===== src/rtl/hazard_scoreboard_pkg.sv =====
// Shared widths and instruction-class encodings for the hazard scoreboard slice.
package hazard_scoreboard_pkg;

  localparam int REG_IDX_W = 5;
  localparam int SB_CNT_W  = 4;

  typedef enum logic [1:0] {
    CLS_OTHER = 2'd0,
    CLS_LOAD  = 2'd1,
    CLS_MDU   = 2'd2
  } instr_cls_e;

  // Load wins if both flags are raised; that combination is illegal upstream anyway.
  function automatic instr_cls_e instr_class(input logic is_load, input logic is_mdu);
    instr_cls_e cls;
    if (is_load) begin
      cls = CLS_LOAD;
    end else if (is_mdu) begin
      cls = CLS_MDU;
    end else begin
      cls = CLS_OTHER;
    end
    return cls;
  endfunction

endpackage


===== src/rtl/hazard_scoreboard_sb_entry.sv =====
// One scoreboard slot: loadable countdown that stops at zero, plus a nonzero flag.
module sb_entry
  import hazard_scoreboard_pkg::*;
(
  input  logic                clk_i,
  input  logic                rst_n_i,
  input  logic                load_i,
  input  logic [SB_CNT_W-1:0] load_val_i,
  output logic                nz_o
);

  logic [SB_CNT_W-1:0] cnt_r;
  logic [SB_CNT_W-1:0] cnt_nxt_s;

  // A load takes precedence over the per-cycle decrement.
  always_comb begin
    cnt_nxt_s = cnt_r;
    if (load_i) begin
      cnt_nxt_s = load_val_i;
    end else if (cnt_r != {SB_CNT_W{1'b0}}) begin
      cnt_nxt_s = cnt_r - SB_CNT_W'(1);
    end else begin
      cnt_nxt_s = cnt_r;
    end
  end

  // Counter state register.
  always_ff @(posedge clk_i or negedge rst_n_i) begin
    if (!rst_n_i) begin
      cnt_r <= {SB_CNT_W{1'b0}};
    end else begin
      cnt_r <= cnt_nxt_s;
    end
  end

  assign nz_o = (cnt_r != {SB_CNT_W{1'b0}});

endmodule


===== src/rtl/hazard_scoreboard.sv =====
// Decode-side hazard unit: countdown scoreboard for load/MDU writes, MDU occupancy,
// redirect-first pipeline controls and a saturating stall-cycle counter.
module hazard_scoreboard
  import hazard_scoreboard_pkg::*;
#(
  parameter int NREG     = 32,
  parameter int LOAD_LAT = 1,
  parameter int MDU_LAT  = 8,
  parameter int CNT_W    = 32
) (
  input  logic                 clk_i,
  input  logic                 rst_n_i,
  input  logic                 D_valid_i,
  input  logic [REG_IDX_W-1:0] D_rs1_i,
  input  logic [REG_IDX_W-1:0] D_rs2_i,
  input  logic                 D_use_rs1_i,
  input  logic                 D_use_rs2_i,
  input  logic [REG_IDX_W-1:0] D_rd_i,
  input  logic                 D_need_rd_i,
  input  logic                 D_is_load_i,
  input  logic                 D_is_mdu_i,
  input  logic                 E_redirect_i,
  output logic                 PC_stall_o,
  output logic                 F_stall_o,
  output logic                 F_bubble_o,
  output logic                 D_bubble_o,
  output logic                 E_bubble_o,
  output logic                 issue_o,
  output logic                 mdu_busy_o,
  output logic [CNT_W-1:0]     stall_cnt_o
);

  localparam int NIDX = 2 ** REG_IDX_W;
  localparam logic [SB_CNT_W-1:0] LOAD_VAL = SB_CNT_W'(LOAD_LAT);
  localparam logic [SB_CNT_W-1:0] MDU_VAL  = SB_CNT_W'(MDU_LAT);

  logic                active_r;
  logic [NIDX-1:0]     pend_nz_s;
  logic                mdu_nz_s;
  logic                raw1_s, raw2_s, waw_s, struct_s, hz_s;
  logic                wr_en_s;
  instr_cls_e          cls_s;
  logic [SB_CNT_W-1:0] set_val_s;
  logic [CNT_W-1:0]    stall_cnt_r;

  // Holds every control low until the first edge after reset release.
  always_ff @(posedge clk_i or negedge rst_n_i) begin
    if (!rst_n_i) begin
      active_r <= 1'b0;
    end else begin
      active_r <= 1'b1;
    end
  end

  assign raw1_s   = D_use_rs1_i & (D_rs1_i != REG_IDX_W'(0)) & pend_nz_s[D_rs1_i];
  assign raw2_s   = D_use_rs2_i & (D_rs2_i != REG_IDX_W'(0)) & pend_nz_s[D_rs2_i];
  assign waw_s    = D_need_rd_i & (D_rd_i != REG_IDX_W'(0)) & pend_nz_s[D_rd_i];
  assign struct_s = D_is_mdu_i & mdu_nz_s;
  assign hz_s     = active_r & D_valid_i & (raw1_s | raw2_s | waw_s | struct_s);

  // Pipeline controls: redirect beats hazard, hazard beats issue.
  always_comb begin
    PC_stall_o = 1'b0;
    F_stall_o  = 1'b0;
    F_bubble_o = 1'b0;
    D_bubble_o = 1'b0;
    issue_o    = 1'b0;
    if (!active_r) begin
      issue_o = 1'b0;
    end else if (E_redirect_i) begin
      F_bubble_o = 1'b1;
      D_bubble_o = 1'b1;
    end else if (hz_s) begin
      PC_stall_o = 1'b1;
      F_stall_o  = 1'b1;
      D_bubble_o = 1'b1;
    end else begin
      issue_o = D_valid_i;
    end
  end

  // Select the countdown value for the issuing instruction's destination.
  always_comb begin
    cls_s     = instr_class(D_is_load_i, D_is_mdu_i);
    set_val_s = {SB_CNT_W{1'b0}};
    wr_en_s   = 1'b0;
    case (cls_s)
      CLS_LOAD: begin
        set_val_s = LOAD_VAL;
        wr_en_s   = issue_o & D_need_rd_i & (D_rd_i != REG_IDX_W'(0));
      end
      CLS_MDU: begin
        set_val_s = MDU_VAL;
        wr_en_s   = issue_o & D_need_rd_i & (D_rd_i != REG_IDX_W'(0));
      end
      default: begin
        set_val_s = {SB_CNT_W{1'b0}};
        wr_en_s   = 1'b0;
      end
    endcase
  end

  // Slots outside 1..NREG-1 read as never pending, so any 5-bit index is safe.
  for (genvar r = 0; r < NIDX; r++) begin : g_pend
    if (r >= 1 && r < NREG) begin : g_ent
      sb_entry u_ent (
        .clk_i      (clk_i),
        .rst_n_i    (rst_n_i),
        .load_i     (wr_en_s & (D_rd_i == REG_IDX_W'(r))),
        .load_val_i (set_val_s),
        .nz_o       (pend_nz_s[r])
      );
    end else begin : g_none
      assign pend_nz_s[r] = 1'b0;
    end
  end

  sb_entry u_mdu (
    .clk_i      (clk_i),
    .rst_n_i    (rst_n_i),
    .load_i     (issue_o & D_is_mdu_i),
    .load_val_i (MDU_VAL),
    .nz_o       (mdu_nz_s)
  );

  // Saturating count of cycles lost to data or structural hazards.
  always_ff @(posedge clk_i or negedge rst_n_i) begin
    if (!rst_n_i) begin
      stall_cnt_r <= {CNT_W{1'b0}};
    end else if (hz_s & ~E_redirect_i & ~(&stall_cnt_r)) begin
      stall_cnt_r <= stall_cnt_r + CNT_W'(1);
    end else begin
      stall_cnt_r <= stall_cnt_r;
    end
  end

  assign E_bubble_o  = 1'b0;
  assign mdu_busy_o  = mdu_nz_s;
  assign stall_cnt_o = stall_cnt_r;

endmodule


===== config.mk =====
export PLATFORM = ihp-sg13g2
export DESIGN_NAME = hazard_scoreboard
export DESIGN_NICKNAME = d
export VERILOG_FILES = /design/src/rtl/hazard_scoreboard_pkg.sv /design/src/rtl/hazard_scoreboard_sb_entry.sv /design/src/rtl/hazard_scoreboard.sv
export SDC_FILE = /design/constraint.sdc
export NUM_CORES = 1
export LEC_CHECK = 0
export ABC_AREA = 0
export BUFFER_PORTS_ARGS = -buffer_cell sg13g2_buf_2
export CAP_MARGIN = 20
export CORE_ASPECT_RATIO = 1.25
export CORE_UTILIZATION = 61
export DETAILED_ROUTE_END_ITERATION = 7
export PLACE_DENSITY = 0.83
export SLEW_MARGIN = 20
export SYNTH_ARGS = -nofsm -noshare
export SYNTH_HDL_FRONTEND = slang
export SYNTH_SLANG_ARGS = --single-unit

===== constraint.sdc =====
create_clock -name clk_i -period 3.8 [get_ports clk_i]
set_clock_uncertainty 0.05 [all_clocks]
set_input_delay 0.19 -clock clk_i [delete_from_list [all_inputs] [get_ports clk_i]]
set_output_delay 0.19 -clock clk_i [all_outputs]
set_load 0.1 [all_outputs]

==> impl_results.md, run 1 <==
* Critical path's top delay family: buffers and inverters
* Unrepaired setup endpoints after global routing: no
* Predominant post-synthesis flop cell: dfrbpq_1
* Worst Hold Depth at 3
* CP Buf/Inv Count at 5
* Critical Path Fanout Max at 8
* End of the worst hold path: g_pend[23].g_ent.u_ent.cnt_r[0]
* Status: complete, but fails checks
* First-pass GRT wire length at around 47 mm
* Reg2reg path depth at 14
* Final slew viol count at 0
* Vias in the first global route at 6,900
* Worst R2R End: stall_cnt_o[10]
* # DRC at 0
* Total track usage at 0.104
* Post-cts resize count at 0
* Antenna viol nets, final at 0
* Bufs on Longest Clock Path at 3
* Min-delay worst type: input pin to flop
* Via count at a little over 7k
* Final Worst Setup Slack at about 800 ps
* Maximum VDD drop at between 3 and 4 mV
* Via density at around 7.2
* Largest net degree at the start of global routing at 17
* R2R setup slack at approximately 1100 ps
* Most Frequent Cell on Critical Path: buf_1
* Commonest non-fill, non-tap cell in the layout: dfrbpq_1
* Failing checks: fanout limit
* Syn Nets at 909
* Crit-path max cell delay at between 300 and 400 ps
* Reg2reg start: g_pend[14].g_ent.u_ent.cnt_r[0]
* Setup CP Type: flop to output pin
* Final Hold Viols at 0
* Die height at roughly 220 um
* Final setup vio count at 0
* Pre-antenna DRT Iters at 5
* CTS tree: built
* Startpoint types: flop
* Clk sinks at ~160
* Mean post-synth cell area at approximately 18 um^2
* Slowest CP cell: nor4_2
* Yosys warns at 1
* Worst-margin pin slew at 477 ps
* Placed insts at roughly 940
* Register area share after synthesis at 0.496
* Power Dens Cells at between 200 and 300 nW/um^2
* Fmax at 332 MHz
* Std-Cell Rows at 47
* Routed WL at between 20 and 30 mm
* Number of port buffers at between 60 and 70
* DP Wirelength at between 20 and 25 mm
* Min cycle time layout at 3010 ps
* Clk pin slew, worst setup/hold paths at about 30 ps
* Worst path cell trace: nor4_2 -> mux2_1 -> nor3_1 -> nor4_1 -> nand4_1 -> a221oi_1 -> buf_1 -> buf_1 -> buf_1 -> buf_1 -> o21ai_1 -> and2_1 -> buf_2
* Die ar. at roughly 39,000 um^2
* Clk Latency, worst-skew pair at around 370 ps
* Root Driver: buf_8
* Post-Syn Area at roughly 16,000 um^2
* Max-Cap Viols at 0
* # nets final at slightly above 1k
* Slew margin rel. at 0.810
* Most frequent cells in the layout: dfrbpq_1 (161), o21ai_1 (113), nand2_1 (64), buf_2 (61), buf_1 (61)
* Area growth syn-to-layout at 11.2%
* Diodes inserted at 0
* Total negative slack at 0 ps
* Worst EP arrival at between 2000 and 3000 ps
* TAP cells at 0
* Post-synth cell types at 36
* IO Pins at 63
* GP Congestion at 0.565
* Layout Cells excl Fill at between 900 and 1k
* Final worst-path cycle share at 0.792
* Die X at between 150 and 200 um
* Initial DRC Count at ~550
* Worst Path Required at ~3600 ps
* Filler cell count at 1,130
* Number of H-tree levels at 5
* Starting Density at 0.621
* TritonCTS Buffers at 49
* Grt ovf at 0
* Initial antenna violation count at 0
* Share of cells above drive strength 1 at 0.137
* Pre-CTS setup slack at between 1000 and 1500 ps
* Mapped Cells at 885
* Max-fanout violation count at 1
* Setup crit end kind: output pin
* Avg WL per Cell at 30.0 um
* Total power at 5.01 mW
* Seq cells post-synth at between 150 and 200
* Lkg Pwr at 620 nW
* Core box area at 25,600 um^2
* Hold_sp: D_is_load_i
-- logic make-up (layout without fill, tap and decap cells) --
kind of cell	after synthesis	after routing	synth area share
other	2	2	0.000914
multiplexers	50	50	0.0709
AO/OA/AOI/OAI	151	151	0.0969
XOR/XNOR	30	30	0.0274
AND/OR/NAND/NOR	404	404	0.253
flip-flops	161	161	0.496
buffers and inverters	87	193	0.0546
-- per-stage QoR --
step | hold WS (ps) | util | cell area (um^2)
3_3_place_gp | 213 | 0.630 | 16100
5_1_grt | 72.4 | 0.690 | 17700
2_1_floorplan | 192 | - | 15900
4_1_cts | 67.0 | 0.690 | 17700
6_report | 78.9 | 0.690 | 17700
3_5_place_dp | 216 | 0.630 | 16100
-- worst max path at each step --
stage                                         start         endpoint  slack (ps)  cells past startpoint
detailed placement                        D_rd_i[2]  stall_cnt_o[10]        1060                     16
finish              g_pend[14].g_ent.u_ent.cnt_r[0]       D_bubble_o         790                     13
global route        g_pend[31].g_ent.u_ent.cnt_r[0]       D_bubble_o         630                     13
floorplan                            u_mdu.cnt_r[2]       PC_stall_o        1040                     12
CTS                 g_pend[31].g_ent.u_ent.cnt_r[0]       D_bubble_o         840                     13
global placement                          D_rd_i[2]  stall_cnt_o[10]        1150                     16
-- sequential cells by signal (all words and copies together) (netlist names) --
name and count:
u_mdu.cnt_r 4, active_r 1, g_pend.g_ent.u_ent.cnt_r 124, stall_cnt_o 32
-- worst reg2reg max path, delay by kind of cell (launching register included) --
family / cells / stage delay [ps]
XOR/XNOR: 1 / 100
AO/OA/AOI/OAI: 1 / 200
multiplexers: 1 / 170
flip-flops: 1 / 230
buffers and inverters: 6 / 1050
AND/OR/NAND/NOR: 5 / 800
-- cell usage after synthesis (7+ instances only) --
| master | number | area (um^2) |
|---|---|---|
| buf_2 | 13 | 118 |
| or4_1 | 10 | 145 |
| mux2_1 | 39 | 708 |
| mux4_1 | 11 | 419 |
| inv_1 | 19 | 103 |
| nor2_1 | 44 | 319 |
| buf_1 | 40 | 290 |
| buf_4 | 7 | 102 |
| nor3_1 | 19 | 172 |
| nor4_1 | 16 | 174 |
| o21ai_1 | 113 | 1030 |
| and2_1 | 28 | 254 |
| nor4_2 | 23 | 501 |
| nand2_1 | 64 | 464 |
| nand2b_1 | 21 | 191 |
| or2_1 | 39 | 354 |
| nand4_1 | 39 | 425 |
| xnor2_1 | 10 | 145 |
| nor2b_1 | 54 | 490 |
| a221oi_1 | 29 | 421 |
| nand3_1 | 24 | 218 |
| xor2_1 | 20 | 290 |
| dfrbpq_1 | 161 | 7890 |
| and4_1 | 12 | 174 |
-- layer usage --
metal / wire [um] / global-route usage
Metal3: 12300 / 0.152
Metal5: 0 / 0
Metal2: 15300 / 0.273
Metal4: 2090 / 0.00382
-- where the power goes --
group | total, mW | internal (mW) | switching, mW
combinational | 0.670 | 0.264 | 0.406
sequential | 2.55 | 2.46 | 0.0889
clock | 1.79 | 1.25 | 0.544
total | 5.01 | 3.97 | 1.04
-- what timing repair did --
item / 4_1_cts / 5_1_grt
hold buffers: 2 / 0
setup buffers: 0 / 0
hold endpoints to repair: 3 / 0
-- layout make-up --
class                      count  area, um^2  share of cell area
clock buffer                  49        1500              0.0852
multi-input combinational    635        7120               0.403
inverter                      19         103             0.00586
timing repair buffer         124        1030              0.0582
sequential                   161        7890               0.447
clock inverter                 1        5.44            0.000308
tie                            2        14.5            0.000822
(Power assumes the default switching activity.)
==> inputs of run 2 (changes only) <==
- CORE_UTILIZATION: 61 -> 60
- PLACE_DENSITY: 0.83 -> 0.82
- clock period: 3.8 -> 2.91 ns (I/O delays scaled with it)
==> run 2 against run 1 <==
Net effect: the run still ends with fanout limit unresolved; die area up 1.4%; worst hold slack worse by 45 ps; final area is 0.44% higher; total power increased by 31%; non-clock buffer count grew 9; highest routed layer is now Metal5; largest power group unchanged; clock power increased by 32%; global-route usage decreased by 0.083 points; sequential power increased by 31%.
==> impl_results.md, run 2 (synthesis results as in run 1) <==
* Worst Path Required at 2710 ps (was 3560 ps)
* Via count at 7,257 (was 7,120)
* Largest net degree at the start of global routing at 17 (unchanged)
* Die X at 181 um (was 179 um)
* Commonest non-fill, non-tap cell in the layout: dfrbpq_1 (unchanged)
* Hold_sp: D_is_load_i (unchanged)
* Number of H-tree levels at 5 (unchanged)
* Final slew viol count at 0 (unchanged)
* CTS tree: built (unchanged)
* Std-Cell Rows at 47 (unchanged)
* TritonCTS Buffers at 49 (unchanged)
* Clk sinks at 161 (unchanged)
* Final Hold Viols at 0 (unchanged)
* Avg WL per Cell at 30.4 um (was 30.0 um)
* # DRC at 0 (unchanged)
* Seq pwr share at 0.506 (was 0.509)
* Diodes inserted at 0 (unchanged)
* Final setup vio count at 0 (unchanged)
* Initial DRC Count at 525 (was 551)
* Number of port buffers at 61 (unchanged)
* Core box area at 25,800 um^2 (was 25,600 um^2)
* Fmax at just under 400 MHz
* Starting Density at 0.617 (was 0.621)
* First-pass GRT wire length at 47.4 mm (was 46.5 mm)
* Final worst-path cycle share at 0.890
* IO Pins at 63 (unchanged)
* Most frequent cells in the layout: dfrbpq_1 (161), o21ai_1 (113), buf_1 (69), nand2_1 (64), buf_2 (62) (was dfrbpq_1 (161), o21ai_1 (113), nand2_1 (64), buf_2 (61), buf_1 (61))
* Die height at 217 um (was 215 um)
* Number of flip-flops in the largest register at 124 (unchanged)
* Worst-margin pin slew at 439 ps (was 477 ps)
* GP Congestion at 0.557 (was 0.565)
* DP Wirelength at 22.8 mm (was 22.1 mm)
* Max-Cap Viols at 0 (unchanged)
* Comb power frac at 0.135 (was 0.134)
* Pre-antenna DRT Iters at 5 (unchanged)
* Worst EP arrival at 2390 ps (was 2770 ps)
* Critical Path Fanout Max at 7 (was 8)
* Vias in the first global route at 7,066 (was 6,900)
* Share of cells above drive strength 1 at 0.138 (was 0.137)
* # nets final at 1,025 (was 1,016)
* Maximum VDD drop at 4.54 mV (was 3.81 mV)
* Biggest register: g_pend.g_ent.u_ent.cnt_r (unchanged)
* Clock power share at 0.359 (was 0.357)
* Setup CP Type: flop to output pin (unchanged)
* Reg2reg path depth at 11 (was 14)
* Reg2reg start: g_pend[12].g_ent.u_ent.cnt_r[0] (was g_pend[14].g_ent.u_ent.cnt_r[0])
* Status: complete, but fails checks (unchanged)
* Min-delay worst type: input pin to flop (unchanged)
* Unrepaired setup endpoints after global routing: no (unchanged)
* Total track usage at 0.103 (was 0.104)
* Clk pin slew, worst setup/hold paths at 20 ps (was 30 ps)
* R2R setup slack at 430 ps (was 1070 ps)
* Via density at 7.26 (was 7.18)
* Failing checks: fanout limit (unchanged)
* NetSw at 1.38 mW (was 1.04 mW)
* Antenna viol nets, final at 0 (unchanged)
* Max-fanout violation count at 1 (unchanged)
* P_int at 5.20 mW (was 3.97 mW)
* Root Driver: buf_8 (unchanged)
* Lkg Pwr at 630 nW (was 620 nW)
* Clk Latency, worst-skew pair at 370 ps (about the same)
* Min cycle time layout at about 2600 ps
* TAP cells at 0 (unchanged)
* Area growth syn-to-layout at 11.7% (was 11.2%)
* Die ar. at 39,200 um^2 (was 38,600 um^2)
* Worst R2R End: g_pend[6].g_ent.u_ent.cnt_r[0] (was stall_cnt_o[10])
* Grt ovf at 0 (unchanged)
* Setup crit end kind: output pin (unchanged)
* Worst Hold Depth at 3 (unchanged)
* Slew margin rel. at 0.825 (was 0.810)
* Switching Share at 0.210 (was 0.207)
* Startpoint types: flop (unchanged)
* Initial antenna violation count at 0 (unchanged)
* End of the worst hold path: g_pend[29].g_ent.u_ent.cnt_r[0] (was g_pend[23].g_ent.u_ent.cnt_r[0])
* Power Dens Cells at 371 nW/um^2 (was 284 nW/um^2)
* Total negative slack at 0 ps (unchanged)
* Bufs on Longest Clock Path at 3 (unchanged)
* Fin Hold WS at 34.3 ps (was 78.9 ps)
* Routed WL at 30.4 mm (was 29.7 mm)
==> run 2: worst max-delay path by stage <==
| stage | start | slack, ps | end |
|---|---|---|---|
| 6_report | g_pend[12].g_ent.u_ent.cnt_r[0] | 320 | D_bubble_o |
| 5_1_grt | g_pend[12].g_ent.u_ent.cnt_r[0] | 190 | D_bubble_o |
| 2_1_floorplan | u_mdu.cnt_r[2] | 190 | PC_stall_o |
| 3_3_place_gp | D_rd_i[3] | 480 | g_pend[10].g_ent.u_ent.cnt_r[3] |
| 3_5_place_dp | D_rd_i[3] | 420 | g_pend[10].g_ent.u_ent.cnt_r[3] |
| 4_1_cts | g_pend[12].g_ent.u_ent.cnt_r[0] | 160 | D_bubble_o |
==> run 2: area by class of cell <==
cell class,count,area (um^2)
Multi-Input combinational cell,635,7130
Clock buffer,49,1500
Sequential cell,161,7890
Tie cell,2,14.5
Inverter,19,103
Clock inverter,1,5.44
Fill cell,1129,8010
Timing Repair Buffer,133,1100
==> run 2: what timing repair did <==
action / CTS / global route
endpoints found under the hold margin: 3 / 0
setup endpoints to repair: 0 / 2
resized for setup: 0 / 1
setup buffers: 0 / 1
hold buffers: 2 / 0
==> run 2: per-stage QoR <==
| step | total power, mW | instances | cell area [um^2] | worst slack, ps | util |
|---|---|---|---|---|---|
| global placement | 4.20 | 947 | 16200 | 480 | 0.628 |
| finish | 6.58 | 1000 | 17700 | 321 | 0.689 |
| floorplan | 4.05 | 885 | 15900 | 191 | - |
| global route | 6.76 | 1000 | 17700 | 186 | 0.689 |
| detailed placement | 4.21 | 947 | 16200 | 423 | 0.628 |
| CTS | 6.58 | 999 | 17700 | 159 | 0.688 |
==> run 2: power groups by stage <==
stage / sequential (mW) / clock (mW) / combinational, mW
floorplan: 3.42 / 0 / 0.629
global route: 3.34 / 2.47 / 0.946
CTS: 3.32 / 2.37 / 0.877
global placement: 3.34 / 0 / 0.856
detailed placement: 3.35 / 0 / 0.865
finish: 3.33 / 2.36 / 0.888
==> run 2: per-layer routing <==
metal	wire length (um)	track usage
Metal5	1	0
Metal3	12700	0.149
Metal4	2100	0.00752
Metal2	15600	0.272
==> run 2: worst max-delay path: stages, from the launching register on <==
cell and delay, ps:
dfrbpq_1 210, nor4_2 320, mux2_1 190, nor3_1 60
nor4_1 180, nand4_1 130, a221oi_1 210, buf_1 180
buf_1 200, o21ai_1 90, and2_1 80, buf_2 190
==> inputs of run 3 (changes only) <==
- CORE_UTILIZATION: 60 -> 54
- PLACE_DENSITY: 0.82 -> 0.75
==> run 3 against run 2 <==
Net effect: the run still ends with fanout limit unresolved; sequential power barely moved; combinational power is 0.7% lower; worst hold slack improved by 33 ps; total power barely moved; sequential cell count did not move; register-to-register slack better by 40 ps; setup slack improved by 150 ps; global-route usage is 0.84 points lower; cell count rose by 0.10%; critical endpoint is now stall_cnt_o[11].
==> impl_results.md, run 3 (synthesis results as in run 1) <==
* Status: complete, but fails checks (unchanged)
* Failing checks: fanout limit (unchanged)
* Lkg Pwr at 817 nW (was 630 nW)
* Final Hold Viols at 0 (unchanged)
* Worst-margin pin slew at 443 ps (was 439 ps)
* Worst EP arrival at 2630 ps (was 2390 ps)
* Most Frequent Cell on Critical Path: buf_1 (unchanged)
* P_int at 5.20 mW (about the same)
* Bufs on Longest Clock Path at 3 (unchanged)
* Setup CP Type: flop to flop (was flop to output pin)
* # DRC at 0 (unchanged)
* Diodes inserted at 0 (unchanged)
* Largest net degree at the start of global routing at 17 (unchanged)
* Vias in the first global route at 7,150 (was 7,066)
* Setup crit end kind: flop (was output pin)
* Comb power frac at 0.134 (was 0.135)
* First-pass GRT wire length at 47.3 mm (was 47.4 mm)
* Post-route cell area at 17,800 um^2 (was 17,700 um^2)
* Max-fanout violation count at 1 (unchanged)
* Fmax at 410 MHz (was 386 MHz)
* Reg2reg path depth at 13 (was 11)
* NetSw at 1.38 mW (about the same)
* Slew margin rel. at 0.823 (was 0.825)
* Routed WL at 29.9 mm (was 30.4 mm)
* Switching Share at 0.209 (was 0.210)
* Starting Density at 0.549 (was 0.617)
* Reg2reg start: g_pend[15].g_ent.u_ent.cnt_r[0] (was g_pend[12].g_ent.u_ent.cnt_r[0])
* Worst path cell trace: nor4_2 -> mux4_1 -> nand2b_1 -> nand4_1 -> and4_1 -> a221oi_1 -> buf_1 -> buf_2 -> buf_1 -> buf_1 -> buf_1 -> nor3_1 -> xor2_1 (was nor4_2 -> mux2_1 -> nor3_1 -> nor4_1 -> nand4_1 -> a221oi_1 -> buf_1 -> buf_1 -> o21ai_1 -> and2_1 -> buf_2)
* Final worst-path cycle share at 0.839 (was 0.890)
* Worst R2R End: stall_cnt_o[11] (was g_pend[6].g_ent.u_ent.cnt_r[0])
* Number of flip-flops in the largest register at 124 (unchanged)
* Die height at 227 um (was 217 um)
* Grt ovf at 0 (unchanged)
* Number of port buffers at 61 (unchanged)
* Post-cts resize count at 0 (unchanged)
* Die ar. at 42,700 um^2 (was 39,200 um^2)
* Min cycle time layout at 2440 ps (was 2590 ps)
* End of the worst hold path: g_pend[17].g_ent.u_ent.cnt_r[3] (was g_pend[29].g_ent.u_ent.cnt_r[0])
* Root Driver: buf_8 (unchanged)
* Worst Hold Depth at 4 (was 3)
* Clk sinks at 161 (unchanged)
* Core box area at 28,900 um^2 (was 25,800 um^2)
* Std-Cell Rows at 50 (was 47)
* Critical Path Fanout Max at 8 (was 7)
* Die X at 188 um (was 181 um)
* Biggest register: g_pend.g_ent.u_ent.cnt_r (unchanged)
* IO Pins at 63 (unchanged)
* GP Congestion at 0.564 (was 0.557)
* TAP cells at 0 (unchanged)
* Via density at 7.07 (was 7.26)
* Placed Area at 16,200 um^2 (about the same)
* Maximum VDD drop at 4.34 mV (was 4.54 mV)
* # nets final at 1,026 (was 1,025)
* TritonCTS Buffers at 49 (unchanged)
* Max-Cap Viols at 0 (unchanged)
* Worst Path Required at 3100 ps (was 2710 ps)
* Clk pin slew, worst setup/hold paths at 30 ps (was 20 ps)
* Share of cells above drive strength 1 at 0.139 (was 0.138)
* Commonest non-fill, non-tap cell in the layout: dfrbpq_1 (unchanged)
* Total track usage at 0.0950 (was 0.103)
* Clock power share at 0.360 (was 0.359)
* Total power at 6.57 mW (was 6.58 mW)
* Avg WL per Cell at 29.9 um (was 30.4 um)
* Via count at 7,077 (was 7,257)
* Antenna viol nets, final at 0 (unchanged)
* Final slew viol count at 0 (unchanged)
* DP Wirelength at 22.8 mm (about the same)
* CTS tree: built (unchanged)
* Final setup vio count at 0 (unchanged)
* Most frequent cells in the layout: dfrbpq_1 (161), o21ai_1 (113), buf_1 (67), nand2_1 (64), buf_2 (64) (was dfrbpq_1 (161), o21ai_1 (113), buf_1 (69), nand2_1 (64), buf_2 (62))
* Unrepaired setup endpoints after global routing: no (unchanged)
* Hold_sp: D_rd_i[2] (was D_is_load_i)
* Number of H-tree levels at 5 (unchanged)
* Initial DRC Count at 432 (was 525)
* Min-delay worst type: input pin to flop (unchanged)
* Total negative slack at 0 ps (unchanged)
* Power Dens Cells at 370 nW/um^2 (was 371 nW/um^2)
* R2R setup slack at 470 ps (was 430 ps)
* Clk Latency, worst-skew pair at 380 ps (was 370 ps)
* Seq pwr share at 0.506 (about the same)
* Crit-path max cell delay at 310 ps (was 320 ps)
* Area growth syn-to-layout at 11.7% (about the same)
* Initial antenna violation count at 0 (unchanged)
* Slowest CP cell: nor4_2 (unchanged)
* Pre-antenna DRT Iters at 4 (was 5)
* Startpoint types: flop (unchanged)
## run 3: layout make-up
type / instances / area, um^2
tie cells: 2 / 14.5
clock inverters: 1 / 5.44
inverters: 19 / 103
flip-flops and latches: 161 / 7890
multi-input cells: 635 / 7120
clock buffers: 49 / 1500
repair buffers: 134 / 1120
fillers: 1431 / 11200
## run 3: routing by layer
metal | global-route usage | vias up | routed length [um]
Metal3 | 0.140 | 305 | 12600
Metal4 | 0.00842 | 2 | 2160
Metal5 | 0 | - | 9
Metal1 | - | 3540 | -
Metal2 | 0.245 | 3230 | 15100
## run 3: what timing repair did
| action | in CTS | in global routing |
|---|---|---|
| setup buffers | 0 | 0 |
| endpoints found under the hold margin | 7 | 0 |
| hold buffers | 3 | 0 |
## run 3: power by group through the flow
stage | logic, mW | clock network, mW | registers, mW
6_report | 0.882 | 2.37 | 3.33
3_3_place_gp | 0.856 | 0 | 3.34
4_1_cts | 0.877 | 2.38 | 3.33
3_5_place_dp | 0.867 | 0 | 3.35
5_1_grt | 0.942 | 2.49 | 3.34
2_1_floorplan | 0.629 | 0 | 3.42
## run 3: critical path: cells and delay by family (launching register included)
family          cells  cell delay [ps]
simple gates        5              700
xor+xnor            1              100
buf+inv             5              770
mux                 1              270
flops               1              200
compound gates      1              200
## run 3: stage by stage
stage	util	worst slack, ps	hold slack [ps]	std cells
global route	0.613	243	0.872	1001
floorplan	-	191	192	885
finish	0.613	470	67.8	1001
global placement	0.559	477	213	948
CTS	0.613	476	43.5	1001
detailed placement	0.559	458	215	948
## run 3: how the worst max path moves through the flow
stage | to | slack (ps) | start | cells past startpoint
finish | stall_cnt_o[11] | 470 | g_pend[15].g_ent.u_ent.cnt_r[0] | 13
global route | stall_cnt_o[10] | 240 | g_pend[18].g_ent.u_ent.cnt_r[2] | 13
CTS | stall_cnt_o[11] | 480 | g_pend[14].g_ent.u_ent.cnt_r[2] | 13
detailed placement | stall_cnt_o[10] | 460 | D_rd_i[1] | 15
global placement | stall_cnt_o[12] | 480 | D_rd_i[1] | 15
floorplan | PC_stall_o | 190 | u_mdu.cnt_r[2] | 12
